$ cat src/rtl/vga_timing_pkg.sv
// Shared constants for the VGA raster timing generator.
// Holds the default 800x600@60 Hz timing (40 MHz pixel clock) for both
// axes and the width of the internal position counters.
package vga_timing_pkg;

  // Wide enough for a total of up to 2048 clocks/lines per axis.
  localparam int CNT_W = 11;

  // Horizontal timing, in pixel clocks.
  localparam int DEF_H_VISIBLE = 800;
  localparam int DEF_H_FRONT   = 40;
  localparam int DEF_H_SYNC    = 128;
  localparam int DEF_H_BACK    = 88;
  localparam int DEF_H_TOTAL   = DEF_H_VISIBLE + DEF_H_FRONT + DEF_H_SYNC + DEF_H_BACK;

  // Vertical timing, in lines.
  localparam int DEF_V_VISIBLE = 600;
  localparam int DEF_V_FRONT   = 1;
  localparam int DEF_V_SYNC    = 4;
  localparam int DEF_V_BACK    = 23;
  localparam int DEF_V_TOTAL   = DEF_V_VISIBLE + DEF_V_FRONT + DEF_V_SYNC + DEF_V_BACK;

endpackage

$ cat src/rtl/vga_axis_counter.sv
// One axis of the raster: a position counter that wraps after
// VISIBLE+FRONT+SYNC+BACK counts, plus combinational decode of the
// sync window and the visible region for the current count.
// Ports:
//   clk     pixel clock
//   reset   synchronous active-high reset, counter returns to 0
//   en      count enable (1 for the horizontal axis, line wrap for vertical)
//   cnt     current position
//   wrap    high when the counter is enabled and at its last position
//   sync    sync level for the current position (POL when inside the window)
//   active  high while the position is inside the visible region
module vga_axis_counter
  import vga_timing_pkg::*;
#(
  parameter int VISIBLE = DEF_H_VISIBLE,
  parameter int FRONT   = DEF_H_FRONT,
  parameter int SYNC    = DEF_H_SYNC,
  parameter int BACK    = DEF_H_BACK,
  parameter bit POL     = 1'b1
) (
  input  logic             clk,
  input  logic             reset,
  input  logic             en,
  output logic [CNT_W-1:0] cnt,
  output logic             wrap,
  output logic             sync,
  output logic             active
);

  localparam logic [CNT_W-1:0] LAST       = CNT_W'(VISIBLE + FRONT + SYNC + BACK - 1);
  localparam logic [CNT_W-1:0] SYNC_START = CNT_W'(VISIBLE + FRONT);
  localparam logic [CNT_W-1:0] SYNC_END   = CNT_W'(VISIBLE + FRONT + SYNC);
  localparam logic [CNT_W-1:0] VIS_END    = CNT_W'(VISIBLE);

  logic [CNT_W-1:0] cnt_reg;

  always_ff @(posedge clk) begin
    if (reset) begin
      cnt_reg <= '0;
    end else if (en) begin
      cnt_reg <= (cnt_reg == LAST) ? '0 : cnt_reg + 1'b1;
    end
  end

  assign cnt    = cnt_reg;
  assign wrap   = en && (cnt_reg == LAST);
  assign sync   = ((cnt_reg >= SYNC_START) && (cnt_reg < SYNC_END)) ? POL : ~POL;
  assign active = (cnt_reg < VIS_END);

endmodule

$ cat src/rtl/vga_timing.sv
// Free-running VGA raster timing generator.
// Two axis counters (horizontal clocked every pixel, vertical advanced on
// each line wrap) are decoded and then registered, so all five outputs
// describe the same pixel, one clock after the counters held it.
// Totals must stay <= 2048 per axis and visible sizes <= 1024.
// Ports:
//   clk       pixel clock
//   reset     synchronous active-high reset
//   x, y      visible column/row, forced to 0 outside the visible area
//   in_frame  current pixel lies inside the visible area
//   hsync     horizontal sync, active level H_POL
//   vsync     vertical sync, active level V_POL
module vga_timing
  import vga_timing_pkg::*;
#(
  parameter int H_VISIBLE = DEF_H_VISIBLE,
  parameter int H_FRONT   = DEF_H_FRONT,
  parameter int H_SYNC    = DEF_H_SYNC,
  parameter int H_BACK    = DEF_H_BACK,
  parameter int V_VISIBLE = DEF_V_VISIBLE,
  parameter int V_FRONT   = DEF_V_FRONT,
  parameter int V_SYNC    = DEF_V_SYNC,
  parameter int V_BACK    = DEF_V_BACK,
  parameter bit H_POL     = 1'b1,
  parameter bit V_POL     = 1'b1
) (
  input  logic       clk,
  input  logic       reset,
  output logic [9:0] x,
  output logic [9:0] y,
  output logic       in_frame,
  output logic       hsync,
  output logic       vsync
);

  logic [CNT_W-1:0] h_cnt;
  logic [CNT_W-1:0] v_cnt;
  logic             h_wrap;
  logic             v_wrap;
  logic             h_sync;
  logic             v_sync;
  logic             h_active;
  logic             v_active;

  vga_axis_counter #(
    .VISIBLE (H_VISIBLE),
    .FRONT   (H_FRONT),
    .SYNC    (H_SYNC),
    .BACK    (H_BACK),
    .POL     (H_POL)
  ) u_h_axis (
    .clk    (clk),
    .reset  (reset),
    .en     (1'b1),
    .cnt    (h_cnt),
    .wrap   (h_wrap),
    .sync   (h_sync),
    .active (h_active)
  );

  // The vertical axis only moves when a line ends, so it wraps on the
  // same clock as the horizontal counter's final wrap of the frame.
  vga_axis_counter #(
    .VISIBLE (V_VISIBLE),
    .FRONT   (V_FRONT),
    .SYNC    (V_SYNC),
    .BACK    (V_BACK),
    .POL     (V_POL)
  ) u_v_axis (
    .clk    (clk),
    .reset  (reset),
    .en     (h_wrap),
    .cnt    (v_cnt),
    .wrap   (v_wrap),
    .sync   (v_sync),
    .active (v_active)
  );

  // Frame wrap and counter MSBs are not needed by the output stage.
  logic unused_bits;
  assign unused_bits = ^{v_wrap, h_cnt[CNT_W-1], v_cnt[CNT_W-1]};

  logic       visible;
  logic [9:0] x_reg;
  logic [9:0] y_reg;
  logic       in_frame_reg;
  logic       hsync_reg;
  logic       vsync_reg;

  assign visible = h_active && v_active;

  always_ff @(posedge clk) begin
    if (reset) begin
      x_reg        <= '0;
      y_reg        <= '0;
      in_frame_reg <= 1'b0;
      hsync_reg    <= ~H_POL;
      vsync_reg    <= ~V_POL;
    end else begin
      x_reg        <= visible ? h_cnt[9:0] : 10'd0;
      y_reg        <= visible ? v_cnt[9:0] : 10'd0;
      in_frame_reg <= visible;
      hsync_reg    <= h_sync;
      vsync_reg    <= v_sync;
    end
  end

  assign x        = x_reg;
  assign y        = y_reg;
  assign in_frame = in_frame_reg;
  assign hsync    = hsync_reg;
  assign vsync    = vsync_reg;

endmodule

$ cat config.mk
export PLATFORM = asap7
export DESIGN_NAME = vga_timing
export DESIGN_NICKNAME = d
export VERILOG_FILES = /design/src/rtl/vga_timing_pkg.sv /design/src/rtl/vga_axis_counter.sv /design/src/rtl/vga_timing.sv
export SDC_FILE = /design/constraint.sdc
export NUM_CORES = 1
export LEC_CHECK = 0
export BUFFER_PORTS_ARGS = -buffer_cell BUFx3_ASAP7_75t_R
export CAP_MARGIN = 25
export CORE_MARGIN = 2.5
export CORE_UTILIZATION = 54
export CORNER = WC
export CTS_BUF_LIST = BUFx2_ASAP7_75t_R
export CTS_CLUSTER_DIAMETER = 20
export DETAILED_ROUTE_END_ITERATION = 8
export PLACE_DENSITY = 0.79
export SYNTH_ARGS = -nofsm -noshare
export SYNTH_HDL_FRONTEND = slang
export SYNTH_SLANG_ARGS = --single-unit
$ cat constraint.sdc
# times in ps, capacitances in fF
create_clock -name clk -period 407 [get_ports clk]
set_input_delay 20.35 -clock clk [delete_from_list [all_inputs] [get_ports clk]]
set_output_delay 20.35 -clock clk [all_outputs]
set_load 0.5 [all_outputs]
==> results of run 1 <==
==> timing repair <==
| item | in CTS | in global routing |
|---|---|---|
| hold endpoints to repair | 3 | 0 |
| setup buffers | 0 | 3 |
| hold buffers | 4 | 0 |
| gates resized for setup | 0 | 4 |
| endpoints found under the setup margin | 0 | 2 |
==> cells in the final DEF (no fill, tap or decap) <==
| cell | instances |
|---|---|
| AND2x2 | 7 |
| INVx4 | 1 |
| OR4x1 | 11 |
| NOR2x1 | 4 |
| NAND2x1 | 8 |
| OR2x2 | 3 |
| OR3x1 | 8 |
| DFFHQNx1 | 45 |
| XNOR2x2 | 4 |
| OR4x2 | 2 |
| BUFx3 | 25 |
| AND5x1 | 5 |
| AND3x1 | 34 |
| OA211x2 | 1 |
| INVx3 | 1 |
| AO21x1 | 5 |
| BUFx6f | 2 |
| INVx2 | 2 |
| OR5x2 | 2 |
| OR2x4 | 1 |
| XOR2x2 | 1 |
| INVx1 | 47 |
| AOI211x1 | 2 |
| BUFx2 | 28 |
| AO31x2 | 5 |
| AND4x2 | 5 |
| OAI21x1 | 3 |
| OR5x1 | 3 |
==> worst register-to-register path, delay by kind of cell (launching register included) <==
kind / cells / stage delay [ps]
xor+xnor: 1 / 47
buf+inv: 1 / 41
flops: 1 / 93
simple gates: 3 / 197
==> worst min path at each step <==
stage	from	slack, ps	to	cells past startpoint
3_3_place_gp	reset	47	u_v_axis.cnt[8]$_SDFFE_PP0P_	2
3_5_place_dp	reset	48	vsync$_SDFF_PP0_	2
6_report	reset	22	u_v_axis.cnt[8]$_SDFFE_PP0P_	5
5_1_grt	reset	22	u_v_axis.cnt[8]$_SDFFE_PP0P_	5
4_1_cts	reset	21	u_v_axis.cnt[8]$_SDFFE_PP0P_	5
2_1_floorplan	reset	13	u_v_axis.cnt[8]$_SDFFE_PP0P_	1
==> metrics by stage <==
step,utilization,cells
floorplan,-,218
global placement,0.643,302
detailed placement,0.643,302
CTS,0.660,314
global route,0.666,317
finish,0.666,317
==> layout make-up <==
type	count	area, sq um	share of cell area
clock inverters	3	0.219	0.00652
well taps	52	1.52	0.0452
inverters	48	2.11	0.0630
clock buffers	5	0.365	0.0109
repair buffers	50	4.16	0.124
multi-input cells	114	12.1	0.360
flip-flops and latches	45	13.1	0.391
==> cell families after synthesis <==
| kind of cell | after synthesis | synth area share |
|---|---|---|
| simple gates | 93 | 0.310 |
| compound gates | 16 | 0.0849 |
| buf+inv | 59 | 0.117 |
| xor+xnor | 5 | 0.0281 |
| flops | 45 | 0.460 |
==> where the power goes <==
part / switching [mW] / internal [mW]
Clock: 0.0339 / 0.0124
Combinational: 0.00353 / 0.00350
Sequential: 0.000411 / 0.104
==> routing by layer <==
layer	share of wire	routed length, um
M3	0.45	220
M6	0	0
M5	0.023	11
M7	0	0
M2	0.40	196
M4	0.11	55
==> metrics.md, run 1 <==
| Metric | Value |
|---|---|
| Critical path class | `reg2reg` |
| Gpl congestion | `0.512` |
| Final worst slack | `10.9 ps` |
| CP bufs+invs | `1` |
| CTS H-tree lvls | `2` |
| Max Buffers Root-to-Sink | `2` |
| Final Hold Viols | `0` |
| FILL cells | `269` |
| Top cells by count, synth | `INVx1 (48), DFFHQNx1 (45), AND3x1 (34)` |
| Crit-path cells | `OR5x1 > BUFx2 > OR5x2 > XNOR2x2 > AND2x2` |
| Largest net degree at the start of global routing | `22` |
| Final setup viols | `0` |
| Root Driver | `BUFx2` |
| Fin crit share | `0.973` |
| Post-Route Skew | `8.40 ps` |
| Worst-path clk slew | `64 ps` |
| Synth cell types | `26` |
| M4 usage | `0.0101` |
| Antenna viol nets, final | `0` |
| Leakage | `454 nW` |
| Worst reg2reg startpoint | `u_h_axis.cnt[2]$_SDFF_PP0_` |
| Vias in the first global route | `1752` |
| Total die area | `150 sq um` |
| Cell row count | `26` |
| Routed Wire Length | `484 um` |
| Fin nets | `266` |
| Grt total ovfl | `0` |
| Die width | `12.3 um` |
| Total track usage | `0.0403` |
| Die H | `12.3 um` |
| Hold WS | `22.1 ps` |
| Synthesized cell area | `28.5 sq um` |
| Core Footprint | `50.4 sq um` |
| Busiest layer in global routing | `M2` |
| Hpwl dp | `370 um` |
| Hold Path Class | `in2reg` |
| First-pass DRT Iterations | `4` |
| Synthesis-to-layout area growth | `17.7%` |
| IO buf count | `24` |
| Post-Syn Instances | `218` |
| Global routing usage on M3 | `0.0741` |
| Crit Path Max Fanout | `4` |
| Global-route wire length before repair | `811 um` |
| FF-to-FF setup slack | `11 ps` |
| WP data required | `472 ps` |
| Starting density of the core | `0.566` |
| Drt via density | `6.21` |
| Ys async rst share | `0` |
| CTS buffer count | `5` |
| Share of the synthesized area in the top cell type | `0.460` |
| Syn. warnings | `1` |
| Area leader, netlist | `DFFHQNx1` |
| M2 GRT Util | `0.0992` |
| Crit path max-delay family | `simple AND/OR/NAND/NOR gates` |
| CP max-delay cell | `DFFHQNx1` |
| Insertion delay of the later-clocked pin in the worst-skew pair | `84 ps` |
| Critical path startpoint | `u_h_axis.cnt[2]$_SDFF_PP0_` |
| Final TNS setup | `0 ps` |
| Drt drc | `0` |
| Reg2reg path depth | `5` |
| Worst Setup End Kind | `flip-flop` |
| Worst-margin pin slew | `149 ps` |
| Wire per inst | `1.53 um` |
| Critical Path Source Type | `flip-flop` |
| Diode count | `0` |
| Min cycle time layout | `396 ps` |
| Fraction of layout cells with a size suffix above 1 | `0.340` |
| Max Cap Viol | `0` |
| RSZ-0062 raised after global routing | `no` |
| Stages on worst setup path | `5` |
| Seq/Total Area, Yosys | `0.460` |
| CTS tree | `done` |
| Final Max Slew Viols | `0` |
| Area after DPL | `32.4 sq um` |
| Fmax | `2520 MHz` |
| WP data arrival | `461 ps` |
| Status | `complete, no violations` |
| Syn nets | `220` |
| Cell Pwr Density | `4700 nW/um^2` |
| Clock sink count | `45` |
| Mean Syn Cell Area | `0.131 sq um` |
| Register bit count reported by yosys | `45` |
| Via count | `1968` |
| Drt first-iter violations | `43` |
| Setup crit end | `u_h_axis.cnt[10]$_SDFF_PP0_` |
| Top_reg_cell synth | `DFFHQNx1` |
| CP peak stage delay | `93 ps` |
| I/O pin total | `25` |
| Cell with the most instances after synthesis | `INVx1` |
| Finished Cell Area | `33.6 sq um` |
| Peak VDD IR | `0.00138 V` |
| Overall Power | `0.158 mW` |
| Pre-CTS WS | `17.3 ps` |
| R2r endpoint | `u_h_axis.cnt[10]$_SDFF_PP0_` |
| Ranking of synthesized cells by area | `DFFHQNx1 (46%), AND3x1 (10%), INVx1 (7.4%)` |
| Slew margin rel. | `0.533` |
Power figures use the tool's default switching activity.
==> inputs of run 2 (changes only) <==
--- a/config.mk
+++ b/config.mk
@@ -7,6 +7,7 @@
 export LEC_CHECK = 0
 export BUFFER_PORTS_ARGS = -buffer_cell BUFx3_ASAP7_75t_R
 export CAP_MARGIN = 25
+export CORE_ASPECT_RATIO = 1.25
 export CORE_MARGIN = 2.5
 export CORE_UTILIZATION = 54
 export CORNER = WC
==> metrics.md, run 2 (same netlist as run 1, synthesis figures left out) <==
| Metric | Value |
|---|---|
| CTS H-tree lvls | `2` |
| Leakage | `463 nW` |
| I/O pin total | `25` |
| CTS buffer count | `5` |
| Fin cells | `330` |
| Gpl congestion | `0.511` |
| Min cycle time layout | `405 ps` |
| First-pass DRT Iterations | `2` |
| Fin nets | `273` |
| Slew margin rel. | `0.577` |
| Vias in the first global route | `1835` |
| Core Footprint | `50.3 sq um` |
| FF-to-FF setup slack | `2 ps` |
| Placed insts | `310` |
| Die H | `13.1 um` |
| Hold Path Class | `in2reg` |
| Pre-CTS WS | `2.30 ps` |
| Hpwl dp | `394 um` |
| CTS tree | `done` |
| Critical path class | `reg2reg` |
| Diode count | `0` |
| Clock sink count | `45` |
| Antenna viol nets, final | `0` |
| Most frequent cells in the layout | `INVx1 (48), DFFHQNx1 (45), AND3x1 (34), BUFx3 (31), BUFx2 (30)` |
| Crit-path cells | `OR5x1 > BUFx6f > OR5x2 > XNOR2x2 > AND2x2` |
| Crit Path Max Fanout | `7` |
| Area of the multi-input gates | `12.1 sq um` |
| Cell Pwr Density | `4610 nW/um^2` |
| Most common cell after layout, fill and taps aside | `INVx1` |
| CP max-delay cell | `DFFHQNx1` |
| Fin crit share | `0.994` |
| Insertion delay of the later-clocked pin in the worst-skew pair | `82 ps` |
| Fmax | `2470 MHz` |
| Max Buffers Root-to-Sink | `2` |
| Drt via density | `5.92` |
| Cell row count | `29` |
| Total track usage | `0.0411` |
| Worst Setup End Kind | `flip-flop` |
| Final worst slack | `2.40 ps` |
| FF+latch area | `13.1 sq um` |
| FILL cells | `261` |
| CP peak stage delay | `96 ps` |
| Drt first-iter violations | `18` |
| Worst-path clk slew | `65 ps` |
| Largest net degree at the start of global routing | `22` |
| Drt drc | `0` |
| Max Cap Viol | `0` |
| Via count | `1954` |
| IO buf count | `24` |
| Global-route wire length before repair | `842 um` |
| Total die area | `151 sq um` |
| Synthesis-to-layout area growth | `20.3%` |
| Die width | `11.5 um` |
| Final setup viols | `0` |
| Peak VDD IR | `0.00132 V` |
| Root Driver | `BUFx2` |
| Grt total ovfl | `0` |
| Wire per inst | `1.54 um` |
| RSZ-0062 raised after global routing | `yes` |
| Worst-margin pin slew | `136 ps` |
| Starting density of the core | `0.567` |
| WP data required | `471 ps` |
| Critical Path Source Type | `flip-flop` |
| WP data arrival | `468 ps` |
| Status | `complete, no violations` |
| Final Max Slew Viols | `0` |
| Fraction of layout cells with a size suffix above 1 | `0.357` |
| Routed Wire Length | `509 um` |
| Final Hold Viols | `0` |
| Post-Route Skew | `8.20 ps` |
==> run 2: area by class of cell <==
class	count	area share
clock buffers	5	0.0106
clock inverters	3	0.00637
inverters	48	0.0612
multi-input cells	114	0.354
flip-flops and latches	45	0.382
well taps	58	0.0493
repair buffers	57	0.136
==> run 2: layer usage <==
metal | up-vias | global-route usage | routed length, um | share of wire
M2 | 1017 | 0.0838 | 190 | 0.37
M7 | - | 0 | 0 | 0
M3 | 89 | 0.0889 | 266 | 0.52
M4 | 16 | 0.0149 | 43 | 0.084
M5 | 0 | 0.00997 | 9 | 0.018
M6 | 0 | 0 | 0 | 0
M1 | 832 | - | - | -
==> run 2: worst max-delay path: cells and delay by family (launching register included) <==
family | cells | cell delay [ps]
DFF | 1 | 96
xor gates and xnor gates | 1 | 47
buffers and inverters | 1 | 38
and+or+nand+nor | 3 | 204
==> run 2: final timing paths <==
kind	start	to	cells after the start
worst max register to register	u_h_axis.cnt[0]$_SDFF_PP0_	u_h_axis.cnt[10]$_SDFF_PP0_	5
worst max-delay path	u_h_axis.cnt[0]$_SDFF_PP0_	u_h_axis.cnt[10]$_SDFF_PP0_	5
worst min-delay path	reset	u_v_axis.cnt[8]$_SDFFE_PP0P_	5
worst min register to register	u_v_axis.cnt[8]$_SDFFE_PP0P_	u_v_axis.cnt[8]$_SDFFE_PP0P_	1
==> run 2: what timing repair did <==
item                       CTS  global route
resized for setup            0             3
hold buffers                 3             0
setup endpoints to repair    7             8
pin swaps                    2             2
hold endpoints to repair     9             0
setup buffers                7             2
cloned                       0             0
==> run 2: power by group <==
| group | internal, mW | switching, mW |
|---|---|---|
| clock network | 0.0124 | 0.0336 |
| registers | 0.104 | 0.000478 |
| logic | 0.00389 | 0.00365 |
==> run 2: through the flow <==
step                setup TNS, ps  area (sq um)   util  hold WS [ps]  total power [mW]
floorplan                   -82.1          28.5      -          13.4             0.113
global placement                0          32.7  0.650          47.3             0.115
detailed placement              0          32.7  0.650          46.8             0.115
CTS                        -0.360          34.1  0.677          18.1             0.158
global route                -6.71          34.3  0.682          19.8             0.162
finish                          0          34.3  0.682          20.7             0.158
==> inputs of run 3 (changes only) <==
--- a/config.mk
+++ b/config.mk
@@ -15,6 +15,7 @@
 export CTS_CLUSTER_DIAMETER = 20
 export DETAILED_ROUTE_END_ITERATION = 8
 export PLACE_DENSITY = 0.79
+export RECOVER_POWER = 100
 export SYNTH_ARGS = -nofsm -noshare
 export SYNTH_HDL_FRONTEND = slang
 export SYNTH_SLANG_ARGS = --single-unit
==> constraint.sdc (replaced) <==
# times in ps, capacitances in fF
create_clock -name clk -period 330 [get_ports clk]
set_input_delay 16.5 -clock clk [delete_from_list [all_inputs] [get_ports clk]]
set_output_delay 16.5 -clock clk [all_outputs]
set_load 0.5 [all_outputs]
==> metrics.md, run 3 (same netlist as run 1, synthesis figures left out) <==
| Metric | Value |
|---|---|
| Hold Path Class | `in2reg` |
| RSZ-0062 raised after global routing | `yes` |
| FILL cells | `244` |
| CP peak stage delay | `91 ps` |
| Largest net degree at the start of global routing | `14` |
| Global-route wire length before repair | `934 um` |
| Gpl congestion | `0.505` |
| M4 usage | `0.0104` |
| CTS H-tree lvls | `2` |
| Die width | `11.5 um` |
| Worst Setup End Kind | `flip-flop` |
| Critical Path Source Type | `flip-flop` |
| Cell row count | `29` |
| Final worst slack | `-64.5 ps` |
| Clock sink count | `45` |
| Insertion delay of the later-clocked pin in the worst-skew pair | `82 ps` |
| Total track usage | `0.0461` |
| WP data arrival | `457 ps` |
| Violated checks | `setup timing` |
| Hpwl dp | `406 um` |
| Crit-path cells | `OR5x1 > BUFx3 > OR5x2 > XNOR2x2 > AND2x2` |
| Routed Wire Length | `577 um` |
| Overall Power | `0.192 mW` |
| Max Buffers Root-to-Sink | `2` |
| Core Footprint | `50.3 sq um` |
| Vias in the first global route | `2028` |
| IO buf count | `24` |
| Slew margin rel. | `0.720` |
| CP max-delay cell | `DFFHQNx1` |
| Final Max Slew Viols | `0` |
| Root Driver | `BUFx2` |
| Antenna viol nets, final | `0` |
| Clock share of power | `0.275` |
| WP data required | `392 ps` |
| Cell Pwr Density | `5160 nW/um^2` |
| Hold WS | `13.8 ps` |
| Internal power | `0.147 mW` |
| Pre-CTS WS | `-54.3 ps` |
| Diode count | `0` |
| Total die area | `151 sq um` |
| Global routing usage on M3 | `0.101` |
| Final setup viols | `42` |
| Post-Route Skew | `9.68 ps` |
| NetSw | `0.0444 mW` |
| Max Cap Viol | `0` |
| Wire per inst | `1.61 um` |
| Min cycle time layout | `394 ps` |
| Logic pwr share | `0.059` |
| Leakage | `517 nW` |
| CTS tree | `done` |
| CTS buffer count | `5` |
| Critical path class | `reg2reg` |
| Most frequent cells in the layout | `BUFx2 (68), INVx1 (47), DFFHQNx1 (45), AND3x1 (34), BUFx3 (15)` |
| Fmax | `2540 MHz` |
| Sequential power share | `0.666` |
| Worst-margin pin slew | `89.7 ps` |
| Peak VDD IR | `0.00174 V` |
| Drt via density | `5.95` |
| Most common cell after layout, fill and taps aside | `BUFx2` |
| Via count | `2130` |
| Status | `finished, violations left` |
| I/O pin total | `25` |
| Drt first-iter violations | `43` |
| Die H | `13.1 um` |
| Drt drc | `0` |
| Fin nets | `302` |
| Fraction of layout cells with a size suffix above 1 | `0.430` |
| Switching Fraction | `0.231` |
| Grt total ovfl | `0` |
| Starting density of the core | `0.567` |
| Synthesis-to-layout area growth | `30.8%` |
| First-pass DRT Iterations | `2` |
| Busiest layer in global routing | `M3` |
| M2 GRT Util | `0.0965` |
| Fin crit share | `1.20` |
| Crit Path Max Fanout | `4` |
| Final Hold Viols | `0` |
| Worst-path clk slew | `62 ps` |
-- run 3: cell count changes in the layout (fill, tap and decap cells not counted), sizes merged --
| cell | previous run | this run |
|---|---|---|
| BUF | 62 | 90 |
| INV | 51 | 50 |
| NOR2 | 4 | 5 |
-- run 3: cell type report --
class	instances	area, sq um	area share
Clock buffer	5	0.365	0.00977
Clock inverter	2	0.131	0.00352
Inverter	48	2.11	0.0567
Multi-Input combinational cell	115	13.0	0.347
Sequential cell	45	13.1	0.352
Tap cell	58	1.69	0.0453
Timing Repair Buffer	85	6.93	0.186
-- run 3: timing repair --
| action | 4_1_cts | 5_1_grt |
|---|---|---|
| gates resized for setup | 21 | 6 |
| pin swaps | 16 | 11 |
| setup buffers | 5 | 5 |
| cloned | 5 | 1 |
| hold buffers | 3 | 0 |
| endpoints found under the setup margin | 42 | 43 |
| endpoints found under the hold margin | 7 | 0 |
-- run 3: worst max-delay path, delay by kind of cell (launching register included) --
| family | cells | cell delay (ps) |
|---|---|---|
| XOR/XNOR | 1 | 47 |
| AND/OR/NAND/NOR | 3 | 200 |
| buffers and inverters | 1 | 38 |
| flip-flops | 1 | 91 |
-- run 3: final timing paths --
kind / cells after the start / end / startpoint / slack [ps]
setup / recovery: 5 / u_h_axis.cnt[10]$_SDFF_PP0_ / u_h_axis.cnt[2]$_SDFF_PP0_ / -64
hold / removal: 5 / u_v_axis.cnt[8]$_SDFFE_PP0P_ / reset / 14
setup reg to reg: 5 / u_h_axis.cnt[10]$_SDFF_PP0_ / u_h_axis.cnt[2]$_SDFF_PP0_ / -64
hold reg to reg: 2 / x[9]$_SDFF_PP0_ / u_h_axis.cnt[9]$_SDFF_PP0_ / 113
-- run 3: power groups by stage --
stage / logic, mW / registers [mW] / clock network, mW
detailed placement: 0.00886 / 0.134 / 0
global route: 0.0118 / 0.128 / 0.0572
floorplan: 0.00576 / 0.134 / 0
global placement: 0.00879 / 0.134 / 0
finish: 0.0113 / 0.128 / 0.0529
CTS: 0.0111 / 0.128 / 0.0527
-- run 3: layer usage --
layer	vias up	wire (um)
M1	890	-
M7	-	0
M4	11	44
M2	1122	215
M3	107	307
M5	0	9
M6	0	0
-- run 3: through the flow --
step	instances	utilization	cell area, sq um	TNS, ps
6_report	358	0.742	37.3	-1327
5_1_grt	358	0.742	37.3	-1596
4_1_cts	352	0.737	37.1	-1247
3_5_place_dp	332	0.691	34.7	-747
3_3_place_gp	332	0.691	34.7	-665
2_1_floorplan	218	-	28.9	-1088
